File: config.mk
export PLATFORM = ihp-sg13g2
export DESIGN_NAME = mod_fetch_unit
export DESIGN_NICKNAME = d
export VERILOG_FILES = /design/src/rtl/mod_fetch_unit.sv
export SDC_FILE = /design/constraint.sdc
export NUM_CORES = 1
export LEC_CHECK = 0
export BUFFER_PORTS_ARGS = -buffer_cell sg13g2_buf_2
export CORE_ASPECT_RATIO = 1.1
export CORE_UTILIZATION = 54
export DETAILED_ROUTE_END_ITERATION = 16
export PLACE_DENSITY = 0.83
export SYNTH_ARGS = -nofsm -noshare
export SYNTH_HDL_FRONTEND = slang
export SYNTH_SLANG_ARGS = --single-unit
File: constraint.sdc
create_clock -name clk -period 1.6 [get_ports clk]
set_input_delay 0.16 -clock clk [delete_from_list [all_inputs] [get_ports clk]]
set_output_delay 0.16 -clock clk [all_outputs]
set_load 0.01 [all_outputs]
File: src/rtl/mod_fetch_unit.sv
// Instruction fetch stage: owns the PC, addresses the combinational ROM and
// fills the IF/ID register, with stall, redirect flush and end-of-program halt.
module mod_fetch_unit #(
  parameter logic [31:0] RESET_PC = 32'h0000_0000
) (
  input  logic        clk,
  input  logic        reset,
  input  logic        stall,
  input  logic        redirect_valid,
  input  logic [31:0] redirect_target,
  output logic [29:0] rom_address,
  input  logic [31:0] rom_instruction,
  input  logic        rom_mem_end,
  output logic [31:0] if_id_instruction,
  output logic [31:0] if_id_pc_plus4,
  output logic        if_id_valid,
  output logic        halted,
  output logic [31:0] fetch_count
);

  typedef enum logic {
    FETCH = 1'b0,
    HALT  = 1'b1
  } state_t;

  state_t      state, state_next;
  logic [31:0] pc, pc_next;
  logic [31:0] pc_plus4;
  logic [31:0] instr_next;
  logic [31:0] pc_plus4_next;
  logic        valid_next;
  logic [31:0] count_next;
  logic        unused_target_bits;

  assign pc_plus4           = pc + 32'd4;
  assign rom_address        = pc[31:2];
  assign halted             = (state == HALT);
  assign unused_target_bits = ^redirect_target[1:0];

  // A redirect always wins over stall and flushes IF/ID; the data fields are
  // left as they were since a cleared valid already marks them dead.
  always_comb begin
    state_next    = state;
    pc_next       = pc;
    instr_next    = if_id_instruction;
    pc_plus4_next = if_id_pc_plus4;
    valid_next    = if_id_valid;
    count_next    = fetch_count;
    if (redirect_valid) begin
      pc_next    = {redirect_target[31:2], 2'b00};
      valid_next = 1'b0;
      state_next = FETCH;
    end else if (!stall) begin
      case (state)
        FETCH: begin
          if (rom_mem_end) begin
            valid_next = 1'b0;
            state_next = HALT;
          end else begin
            instr_next    = rom_instruction;
            pc_plus4_next = pc_plus4;
            valid_next    = 1'b1;
            pc_next       = pc_plus4;
            count_next    = fetch_count + 32'd1;
          end
        end
        HALT: valid_next = 1'b0;
        default: state_next = FETCH;
      endcase
    end
  end

  always_ff @(posedge clk) begin
    if (reset) begin
      state             <= FETCH;
      pc                <= RESET_PC;
      if_id_instruction <= 32'd0;
      if_id_pc_plus4    <= 32'd0;
      if_id_valid       <= 1'b0;
      fetch_count       <= 32'd0;
    end else begin
      state             <= state_next;
      pc                <= pc_next;
      if_id_instruction <= instr_next;
      if_id_pc_plus4    <= pc_plus4_next;
      if_id_valid       <= valid_next;
      fetch_count       <= count_next;
    end
  end

endmodule

---- After elaboration in Yosys (flattened, before gate mapping) ----
Cells that the tools add are included.
cells by class
  $add $sub $neg .......................... 2
  eq/ne operators ......................... 3
  mux-type cells .......................... 8
  bitwise gates (word level) .............. 4
  reductions and logical operators ........ 4
operators by type and width
  cell                                           count
  two-way mux 32 bit                             4
  adder 32 x 1 -> 32 bit, second input constant  1
  adder 32 x 3 -> 32 bit, second input constant  1
  AND reduction 3 bit                            2
  != test 2 bit, second input constant           2
  inverter 1 bit                                 4
  AND reduction 4 bit                            1
  two-way mux 1 bit                              3
  != test 2 x 1 -> 1 bit, second input constant  1
  case mux 1 bit (2 select lines)                1
  OR reduction 2 bit                             1
storage, ports and cells
  register bits after elaboration ......... 130
  bits of input ports ..................... 69

---- Longest topological paths before layout ----
Gate-level depths: netlist of the first run.
  depth in word-level cells ............... 5
  mapped depth ............................ 9
  mapped depth without buffers ............ 5

---- Worst setup path before layout of the first run ----
No wires, ideal clock.
  path kind ............................... reg2reg
  start point ............................. reg state (netlist: halted)
  end point ............................... reg fetch_count[24]
  setup time .............................. 0.118 ns
  arrival ................................. 1.323 ns
  slack ................................... 0.159 ns
  stages on the path, launching flop included .. 8
  buffers on the path ..................... 2
  path through ............................ dfrbpq_1 > or4_1 > buf_4 > nor4_2 > and3_1 > buf_8 > nand4_1 > mux2_1
between the ends
  longest elaborated chain between the ends .. 2
ends and longest elaborated chain
  item                           line  source
  from (decl)                    26    state_t state, state_next;
  from (signal assigned)         82    state <= state_next;
  inverter 1 bit (no line)       -
  AND reduction 4 bit (no line)  -
  to (signal assigned)           87    fetch_count <= count_next;
  to (decl)                      18    output logic [31:0] fetch_count
No other way between the ends.
A chain may end at the register's enable or synchronous reset.

---- Worst setup path after layout of the first run ----
  start point ............................. reg pc[15]
  end point ............................... reg if_id_pc_plus4[27]
between the ends
  longest elaborated chain between the ends .. 1
ends and longest elaborated chain
  item                    line  source
  from (decl)             27    logic [31:0] pc, pc_next;
  from (signal assigned)  83    pc <= pc_next;
  adder 32 x 3 -> 32 bit  35    assign pc_plus4 = pc + 32'd4;
  to (signal assigned)    85    if_id_pc_plus4 <= pc_plus4_next;
  to (decl)               15    output logic [31:0] if_id_pc_plus4,
No other way between the ends.

==> results of run 1 <==
what timing repair did:
action | 4_1_cts | 5_1_grt
hold buffers | 47 | 1
setup buffers | 0 | 2
hold endpoints to repair | 47 | 1
resized for setup | 0 | 5
setup endpoints to repair | 0 | 5
state kept, by name, indices dropped and copies added (netlist names):
name and count:
if_id_instruction 32, halted 1, fetch_count 32, if_id_pc_plus4 30, if_id_valid 1, pc 30
metrics by stage:
stage          setup WS (ns)  power, W
3_3_place_gp          0.1494  0.004945
5_1_grt             0.001347  0.009478
6_report              0.1320  0.009256
2_1_floorplan         0.1589  0.004731
3_5_place_dp          0.1095  0.004957
4_1_cts               0.1060  0.009166
power breakdown:
part | switching (W) | internal (W)
clock | 0.00125 | 0.00296
sequential | 0.0000628 | 0.00440
combinational | 0.000325 | 0.000258
total | 0.00164 | 0.00762
worst min-delay path: stages:
cell     delay (ns)
buf_2          0.08
a21oi_1        0.07
nor2b_1        0.03
kinds of logic after synthesis:
| kind of cell | count (synthesis) | share of synthesized area |
|---|---|---|
| flip-flops | 126 | 0.5198 |
| buffers and inverters | 79 | 0.05164 |
| AND/OR/NAND/NOR | 306 | 0.2220 |
| multiplexers | 14 | 0.02139 |
| other | 2 | 0.001222 |
| XOR/XNOR | 72 | 0.08801 |
| AO/OA/AOI/OAI | 124 | 0.09595 |
per-layer routing:
| metal | part of all wire | GRT usage | up-vias |
|---|---|---|---|
| Metal1 | - | - | 3306 |
| Metal2 | 0.52 | 0.3560 | 3140 |
| Metal3 | 0.38 | 0.1721 | 389 |
| Metal4 | 0.093 | 0.02299 | 7 |
| Metal5 | 0.00072 | 0 | - |
final timing paths:
check	endpoint	slack (ns)	cells past startpoint
min	if_id_valid$_SDFFE_PP0N_	0.01	3
min reg2reg	if_id_instruction[31]$_SDFFE_PP0P_	0.30	2
max	if_id_pc_plus4[27]$_SDFFE_PP0P_	0.13	6
max reg2reg	if_id_pc_plus4[27]$_SDFFE_PP0P_	0.13	6
cells in the final DEF (no fill, tap or decap), drive strengths merged:
cell         Yosys  final
buf             70    336
dfrbpq         126    126
tiehi            1    126
nand2          105    105
a21oi           82     82
nor2            69     69
dlygate4sd3      0     48
xnor2           45     45
o21ai           39     39
nand3           30     30
xor2            27     27
nand4           20     20
nor4            19     19
nor3            16     16
nor2b           15     15
mux2            14     14
inv              9     11
and3             8      8
and2             8      8
and4             7      7
or4              3      3
or2              2      2
or3              2      2
a221oi           2      2
tielo            1      2
a21o             1      1
nand2b           1      1
nand3b           1      1
final cells by class:
class / count / area [sq um] / area share
Timing Repair Buffer: 335 / 3235 / 0.1903
Inverter: 9 / 48.99 / 0.002882
Clock inverter: 2 / 10.89 / 0.0006405
Tie cell: 128 / 929.0 / 0.05466
Clock buffer: 49 / 1504 / 0.08850
Sequential cell: 126 / 6173 / 0.3632
Multi-Input combinational cell: 516 / 5095 / 0.2998
==> impl_metrics.env, run 1 <==
export IMPL_finalSetupViolCount=0
export IMPL_synth_area_sq_um=11880
export IMPL_die_h_microns=190.5
export IMPL_finalCritPeriodShare=0.9175
export IMPL_die_area_sq_um=33610
export IMPL_synthTopCellsByCount="dfrbpq_1, nand2_1, a21oi_1"
export IMPL_r2r_start="pc[15]$_SDFFE_PP0P_"
export IMPL_wl_per_cell_microns=28.53
export IMPL_crit_required_ns=1.83
export IMPL_crit_family="simple AND/OR/NAND/NOR gates"
export IMPL_yosysMostFrequentCell="dfrbpq_1"
export IMPL_grt_usage=0.1319
export IMPL_synthFlopType="dfrbpq_1"
export IMPL_route_metal4_wl_microns=3100
export IMPL_fmax_mhz=681.2
export IMPL_cts_root_buf="buf_8"
export IMPL_drive_above_1_share=0.2172
export IMPL_cts_sinks=126
export IMPL_drc_errors=0
export IMPL_place_area_sq_um=14650
export IMPL_slowest_stage="nand4_1"
export IMPL_yosysSeqAreaShare=0.5198
export IMPL_die_x_microns=176.4
export IMPL_cellPowerDensity_nw_per_um2=544.6
export IMPL_nWellTaps=0
export IMPL_critPathMaxFanout=6
export IMPL_crit_arrival_ns=1.70
export IMPL_max_cap_violations=0
export IMPL_synthTopCellsByArea="dfrbpq_1, nand2_1, a21oi_1, xnor2_1, nor2_1"
export IMPL_numPortBuffers=192
export IMPL_worst_pin_slew_ns=0.3981
export IMPL_rows=40
export IMPL_firstDrtPassIters=5
export IMPL_yosysTopAreaCell="dfrbpq_1"
export IMPL_hold_viol=0
export IMPL_fin_skew_ns=0.01557
export IMPL_fin_nets=1234
export IMPL_cts_tree="built"
export IMPL_dp_cells=1064
export IMPL_cp_cell_sequence="and3_1 -> nand4_1 -> buf_2 -> nor4_1 -> xnor2_1 -> a21oi_1"
export IMPL_drt_iter0_drc=546
export IMPL_leakagePower_nw=411.0
export IMPL_antenna_cells=0
export IMPL_endpoint_kind="flip-flop"
export IMPL_hold_start="stall"
export IMPL_crit_path_max_incr_delay_ns=0.36
export IMPL_syn_area_per_cell_sq_um=16.42
export IMPL_synth_warnings=1
export IMPL_hpwl_microns=21110
export IMPL_coreArea_sq_um=21340
export IMPL_route_metal3_wl_microns=12710
export IMPL_finalSetupTns_ns=0
export IMPL_slew_viol_final=0
export IMPL_routed_via_density=5.873
export IMPL_numCtsBuffers=49
export IMPL_synth_seq_cells=126
export IMPL_fin_crit_ns=1.468
export IMPL_final_area_sq_um=17000
export IMPL_insertion_delay_ns=0.38
export IMPL_synthCells=723
export IMPL_area_growth_pct=43.12
export IMPL_cp_num_buf_inv=1
export IMPL_utilization=0.7965
export IMPL_grt_antenna_before_repair=0
export IMPL_gp_congestion=0.5329
export IMPL_clk_pin_slew_ns=0.02
export IMPL_cts_buffer_depth=3
export IMPL_htree_levels=5
export IMPL_stdcell_count=1165
export IMPL_relSlewSlack=0.8412
export IMPL_status="complete, but fails checks"
export IMPL_grt_pass1_wl_microns=49250
export IMPL_peakVddDrop_uv=9604
export IMPL_worstHoldPathType="input pin to flip-flop"
export IMPL_ant_nets=0
export IMPL_routed_wl_microns=33240
export IMPL_synth_cell_types=31
export IMPL_grt_pass1_vias=6597
export IMPL_rsz0062_at_grt="false"
export IMPL_grt_overflow=0
export IMPL_grt_max_degree=17
export IMPL_crit_start="pc[15]$_SDFFE_PP0P_"
export IMPL_hold_slack_ns=0.01203
export IMPL_metal2_length_microns=17410
export IMPL_start_util=0.5565
export IMPL_crit_path_start_kind="flip-flop"
export IMPL_critical_path_class="flip-flop to flip-flop"
export IMPL_fillCellCount=812
export IMPL_synth_top_area_frac=0.5198
export IMPL_io_pins=197
export IMPL_num_vias=6842
export IMPL_drv_fanout=1
export IMPL_violations="fanout limit"
No activity file was read; power rests on OpenSTA's default activity.
==> inputs of run 2 (changes only) <==
- BUFFER_PORTS_ARGS: -buffer_cell sg13g2_buf_2 -> -buffer_cell sg13g2_buf_4
- RECOVER_POWER: default -> 50
==> run 2 against run 1 <==
The run still ends with fanout limit unresolved. Flip-flop and latch count stayed put. Worst hold slack better by 0.0054 ns. Critical path type is now input pin to flip-flop. Cell area is 2.8% higher. Largest cell class unchanged. Combinational power is 7.2% higher. Sequential power hardly changed.
==> impl_metrics.env, run 2 (synthesis results as in run 1) <==
export IMPL_status="complete, but fails checks"
export IMPL_violations="fanout limit"
export IMPL_route_metal4_wl_microns=2904
export IMPL_critical_path_class="input pin to flip-flop"
export IMPL_critPathMaxFanout=8
export IMPL_max_cap_violations=0
export IMPL_final_common_cell="buf_1"
export IMPL_drive_above_1_share=0.1126
export IMPL_rsz0062_at_grt="false"
export IMPL_finalCritPeriodShare=0.9731
export IMPL_r2r_start="pc[6]$_SDFFE_PP0P_"
export IMPL_fin_nets=1232
export IMPL_reg2reg_depth=5
export IMPL_ant_nets=0
export IMPL_insertion_delay_ns=0.37
export IMPL_cts_sinks=126
export IMPL_drv_fanout=1
export IMPL_crit_arrival_ns=1.77
export IMPL_grt_pass1_wl_microns=52380
export IMPL_crit_end="if_id_instruction[22]$_SDFFE_PP0P_"
export IMPL_fmax_mhz=642.3
export IMPL_firstDrtPassIters=4
export IMPL_crit_start="stall"
export IMPL_finalSetupTns_ns=0
export IMPL_crit_path_start_kind="input pin"
export IMPL_cts_tree="built"
export IMPL_cts_buffer_depth=3
export IMPL_route_metal3_wl_microns=13360
export IMPL_area_growth_pct=47.12
export IMPL_seq_area_sq_um=6173
export IMPL_numPortBuffers=192
export IMPL_r2r_slack_ns=0.07
export IMPL_fillCellCount=769
export IMPL_htree_levels=5
export IMPL_dp_cells=1062
export IMPL_multi_input_area_sq_um=5082
export IMPL_stdcell_count=1163
export IMPL_hold_viol=0
export IMPL_relSlewSlack=0.8621
export IMPL_grt_max_degree=17
export IMPL_rows=40
export IMPL_finalSetupViolCount=0
export IMPL_die_x_microns=176.4
export IMPL_worst_pin_slew_ns=0.3458
export IMPL_slew_viol_final=0
export IMPL_start_util=0.5565
export IMPL_antenna_cells=0
export IMPL_utilization=0.8188
export IMPL_grt_antenna_before_repair=0
export IMPL_drc_errors=0
export IMPL_reg2reg_to="pc[30]$_SDFFE_PP0P_"
export IMPL_num_vias=6853
export IMPL_metal2_length_microns=19220
export IMPL_clk_pin_slew_ns=0.03
export IMPL_grt_pass1_vias=6791
export IMPL_io_pins=197
export IMPL_fin_crit_ns=1.557
export IMPL_fin_skew_ns=0.01027
export IMPL_grt_overflow=0
export IMPL_numCtsBuffers=49
export IMPL_largestRegisters="fetch_count x32, if_id_instruction x32"
export IMPL_endpoint_kind="flip-flop"
export IMPL_die_area_sq_um=33610
export IMPL_routed_wl_microns=35490
export IMPL_routed_via_density=5.893
export IMPL_coreArea_sq_um=21340
export IMPL_crit_required_ns=1.81
export IMPL_leakagePower_nw=390.9
export IMPL_gp_congestion=0.5350
export IMPL_hpwl_microns=21760
export IMPL_layout_common_cells="buf_1, dfrbpq_1, tiehi, nand2_1, a21oi_1"
export IMPL_grt_usage=0.1407
export IMPL_cellPowerDensity_nw_per_um2=533.3
export IMPL_peakVddDrop_uv=6888
export IMPL_wl_per_cell_microns=30.52
export IMPL_cts_root_buf="buf_8"
export IMPL_nWellTaps=0
export IMPL_worstHoldPathType="input pin to flip-flop"
export IMPL_drt_iter0_drc=596
export IMPL_die_h_microns=190.5
==> run 2: layout make-up <==
cell class | instances | share of cell area
sequential | 126 | 0.3533
timing repair buffer | 333 | 0.2131
multi-input combinational | 516 | 0.2909
tie | 128 | 0.05317
clock buffer | 49 | 0.08609
clock inverter | 2 | 0.0006231
inverter | 9 | 0.002804
==> run 2: worst max-delay path, cell delays in order <==
cell,delay [ns]
dlygate4sd3_1,0.38
buf_4,0.09
or3_1,0.19
nor2_1,0.25
buf_2,0.20
buf_1,0.22
nand2_1,0.12
a21oi_1,0.15
==> run 2: per-layer routing <==
metal	vias to the layer above	GRT usage	share of wire
Metal2	3248	0.3857	0.54
Metal5	-	0	0.00031
Metal4	2	0.02152	0.082
Metal1	3292	-	-
Metal3	311	0.1813	0.38
==> run 2: through the flow <==
step           total power, W  hold WS [ns]  cell area, sq um  worst slack, ns
2_1_floorplan        0.004731        0.2658             12790           0.1589
3_5_place_dp         0.005042        0.2939             15680           0.1211
4_1_cts              0.009253     0.0003182             17950          0.08937
3_3_place_gp         0.005030        0.2884             15680           0.1543
5_1_grt              0.009553      0.002426             17470         0.005846
6_report             0.009318       0.01744             17470          0.04301
==> run 2: worst min-delay path by stage <==
stage	startpoint	endpoint	slack, ns	cells past startpoint
floorplan	rom_instruction[0]	if_id_instruction[0]$_SDFFE_PP0P_	0.27	2
finish	redirect_target[29]	pc[29]$_SDFFE_PP0P_	0.02	3
global placement	if_id_instruction[23]$_SDFFE_PP0P_	if_id_instruction[23]$_SDFFE_PP0P_	0.29	2
detailed placement	if_id_instruction[20]$_SDFFE_PP0P_	if_id_instruction[20]$_SDFFE_PP0P_	0.29	2
CTS	rom_instruction[18]	if_id_instruction[18]$_SDFFE_PP0P_	0.0003	3
global route	redirect_target[17]	pc[17]$_SDFFE_PP0P_	0.002	3
==> run 2: power breakdown <==
| group | switching, W | internal, W |
|---|---|---|
| logic | 0.000338 | 0.000287 |
| clock network | 0.00127 | 0.00296 |
| registers | 0.0000586 | 0.00440 |
| total | 0.00167 | 0.00765 |
==> run 2: what timing repair did <==
action,in CTS,in global routing
hold buffers,46,1
setup buffers,0,3
endpoints found under the hold margin,46,1
endpoints found under the setup margin,0,19
resized for setup,0,5
==> inputs of run 3 (changes only) <==
- RECOVER_POWER: 50 -> default
==> run 3 against run 2 <==
The flow still finishes with violations (fanout limit). Sequential share of layout area down 1.1 points. Register-to-register slack about the same. Core utilization up 2.6 points. Total power increased by 0.70%. Non-clock buffer count stayed put. Die area unchanged. Worst hold slack got worse by 0.0073 ns. Clock skew grew 0.00091 ns. Clock power hardly changed. Count of clock-buffer cells in the layout unchanged. Flip-flop and latch count unchanged. Critical path type unchanged. Largest cell class unchanged.
==> impl_metrics.env, run 3 (synthesis results as in run 1) <==
export IMPL_finalSetupTns_ns=0
export IMPL_cts_root_buf="buf_8"
export IMPL_critical_path_class="input pin to flip-flop"
export IMPL_route_metal4_wl_microns=2924
export IMPL_cts_sinks=126
export IMPL_numPortBuffers=192
export IMPL_die_h_microns=190.5
export IMPL_grt_pass1_wl_microns=52380
export IMPL_crit_arrival_ns=1.78
export IMPL_area_growth_pct=51.72
export IMPL_r2r_start="halted$_SDFFE_PP0N_"
export IMPL_cts_tree="built"
export IMPL_crit_required_ns=1.81
export IMPL_hold_viol=0
export IMPL_worst_pin_slew_ns=0.3424
export IMPL_ant_nets=0
export IMPL_relSlewSlack=0.8634
export IMPL_grt_usage=0.1407
export IMPL_endpoint_kind="flip-flop"
export IMPL_slew_viol_final=0
export IMPL_reg2reg_to="if_id_instruction[22]$_SDFFE_PP0P_"
export IMPL_drive_above_1_share=0.2193
export IMPL_num_vias=6890
export IMPL_fin_crit_ns=1.568
export IMPL_route_metal3_wl_microns=13370
export IMPL_slowest_stage="dlygate4sd3_1"
export IMPL_grt_pass1_vias=6791
export IMPL_routed_wl_microns=35460
export IMPL_antenna_cells=0
export IMPL_fmax_mhz=637.8
export IMPL_drv_fanout=1
export IMPL_worstHoldPathType="input pin to flip-flop"
export IMPL_cts_buffer_depth=3
export IMPL_drt_iter0_drc=541
export IMPL_rows=40
export IMPL_rsz0062_at_grt="false"
export IMPL_hpwl_microns=21760
export IMPL_gp_congestion=0.5350
export IMPL_largestRegisters="fetch_count x32, if_id_instruction x32"
export IMPL_cellPowerDensity_nw_per_um2=520.8
export IMPL_final_common_cell="buf_4"
export IMPL_layout_common_cells="buf_4, dfrbpq_1, tiehi, nand2_1"
export IMPL_max_cap_violations=0
export IMPL_htree_levels=5
export IMPL_wl_per_cell_microns=30.49
export IMPL_grt_antenna_before_repair=0
export IMPL_hold_path_end="pc[20]$_SDFFE_PP0P_"
export IMPL_start_util=0.5565
export IMPL_cp_num_buf_inv=4
export IMPL_cp_cell_sequence="dlygate4sd3_1 -> buf_4 -> or3_1 -> nor2_1 -> buf_2 -> buf_1 -> nand2_1 -> a21oi_1"
export IMPL_peakVddDrop_uv=6903
export IMPL_io_pins=197
export IMPL_grt_overflow=0
export IMPL_fin_nets=1232
export IMPL_numCtsBuffers=49
export IMPL_coreArea_sq_um=21340
export IMPL_violations="fanout limit"
export IMPL_status="complete, but fails checks"
export IMPL_grt_max_degree=17
export IMPL_die_x_microns=176.4
export IMPL_finalCritPeriodShare=0.9799
export IMPL_firstDrtPassIters=5
export IMPL_drc_errors=0
export IMPL_fin_skew_ns=0.01118
export IMPL_dp_cells=1062
export IMPL_reg2reg_depth=6
export IMPL_metal2_length_microns=19150
export IMPL_clk_pin_slew_ns=0.03
export IMPL_nWellTaps=0
export IMPL_critPathMaxFanout=8
export IMPL_routed_via_density=5.924
export IMPL_insertion_delay_ns=0.37
export IMPL_stdcell_count=1163
export IMPL_hold_path_cell_count=3
export IMPL_top_layer="Metal5"
export IMPL_finalSetupViolCount=0
export IMPL_crit_family="buffers and inverters"
export IMPL_crit_path_start_kind="input pin"
export IMPL_hold_start="redirect_target[20]"
export IMPL_r2r_slack_ns=0.07
export IMPL_crit_path_max_incr_delay_ns=0.37
export IMPL_total_power_w=0.009383
export IMPL_die_area_sq_um=33610
export IMPL_leakagePower_nw=387.5
## run 3: cell count changes in the layout (fill, tap and decap cells not counted)
cell,change
buf_4,+123
buf_1,-76
dlygate4sd2_1,-48
buf_2,+1
## run 3: per-stage QoR
stage            util  area (sq um)  hold WS [ns]  worst slack, ns
2_1_floorplan       -         12790        0.2658           0.1589
3_3_place_gp   0.7350         15680        0.2884           0.1543
3_5_place_dp   0.7350         15680        0.2939           0.1211
4_1_cts        0.8412         17950     0.0003182          0.08937
5_1_grt        0.8444         18020      0.002426         0.005846
6_report       0.8444         18020       0.01012          0.03216
## run 3: worst register-to-register path: cells and delay by family, from the launching register on
kind                   cells  stage delay (ns)
DFF                        1             0.20
AOI/OAI and AO/OA          1             0.15
and+or+nand+nor            3             0.58
buffers and inverters      2             0.43
## run 3: where the power goes
| group | total [W] | internal (W) | switching [W] |
|---|---|---|---|
| logic | 0.000675 | 0.000336 | 0.000339 |
| clock network | 0.00424 | 0.00296 | 0.00128 |
| registers | 0.00446 | 0.00440 | 0.0000644 |
## run 3: timing repair
action / in CTS / in global routing
hold buffers: 46 / 1
endpoints found under the hold margin: 46 / 1
setup buffers: 0 / 3
endpoints found under the setup margin: 0 / 19
resized for setup: 0 / 5
## run 3: routing by layer
layer	vias up	global-route usage
Metal5	-	0
Metal4	2	0.02152
Metal3	325	0.1813
Metal2	3276	0.3857
Metal1	3287	-
## run 3: worst max-delay path by stage
stage                                   start                                 end  slack (ns)  depth (start not counted)
final                                   stall  if_id_instruction[22]$_SDFFE_PP0P_        0.03                          8
after global routing       pc[6]$_SDFFE_PP0P_                 pc[30]$_SDFFE_PP0P_       0.006                          5
after CTS                               stall   if_id_instruction[7]$_SDFFE_PP0P_        0.09                          9
after detailed placement   pc[6]$_SDFFE_PP0P_                 pc[30]$_SDFFE_PP0P_        0.12                          5
after global placement     pc[6]$_SDFFE_PP0P_                 pc[30]$_SDFFE_PP0P_        0.15                          5
after floorplan           halted$_SDFFE_PP0N_        fetch_count[24]$_SDFFE_PP0P_        0.16                          7
## run 3: final cells by class
cell class / instances / area [sq um]
Sequential cell: 126 / 6173
Multi-Input combinational cell: 516 / 5082
Timing Repair Buffer: 333 / 4269
Fill cell: 704 / 3320
Clock buffer: 49 / 1504
Tie cell: 128 / 929.0
Inverter: 9 / 48.99
Clock inverter: 2 / 10.89
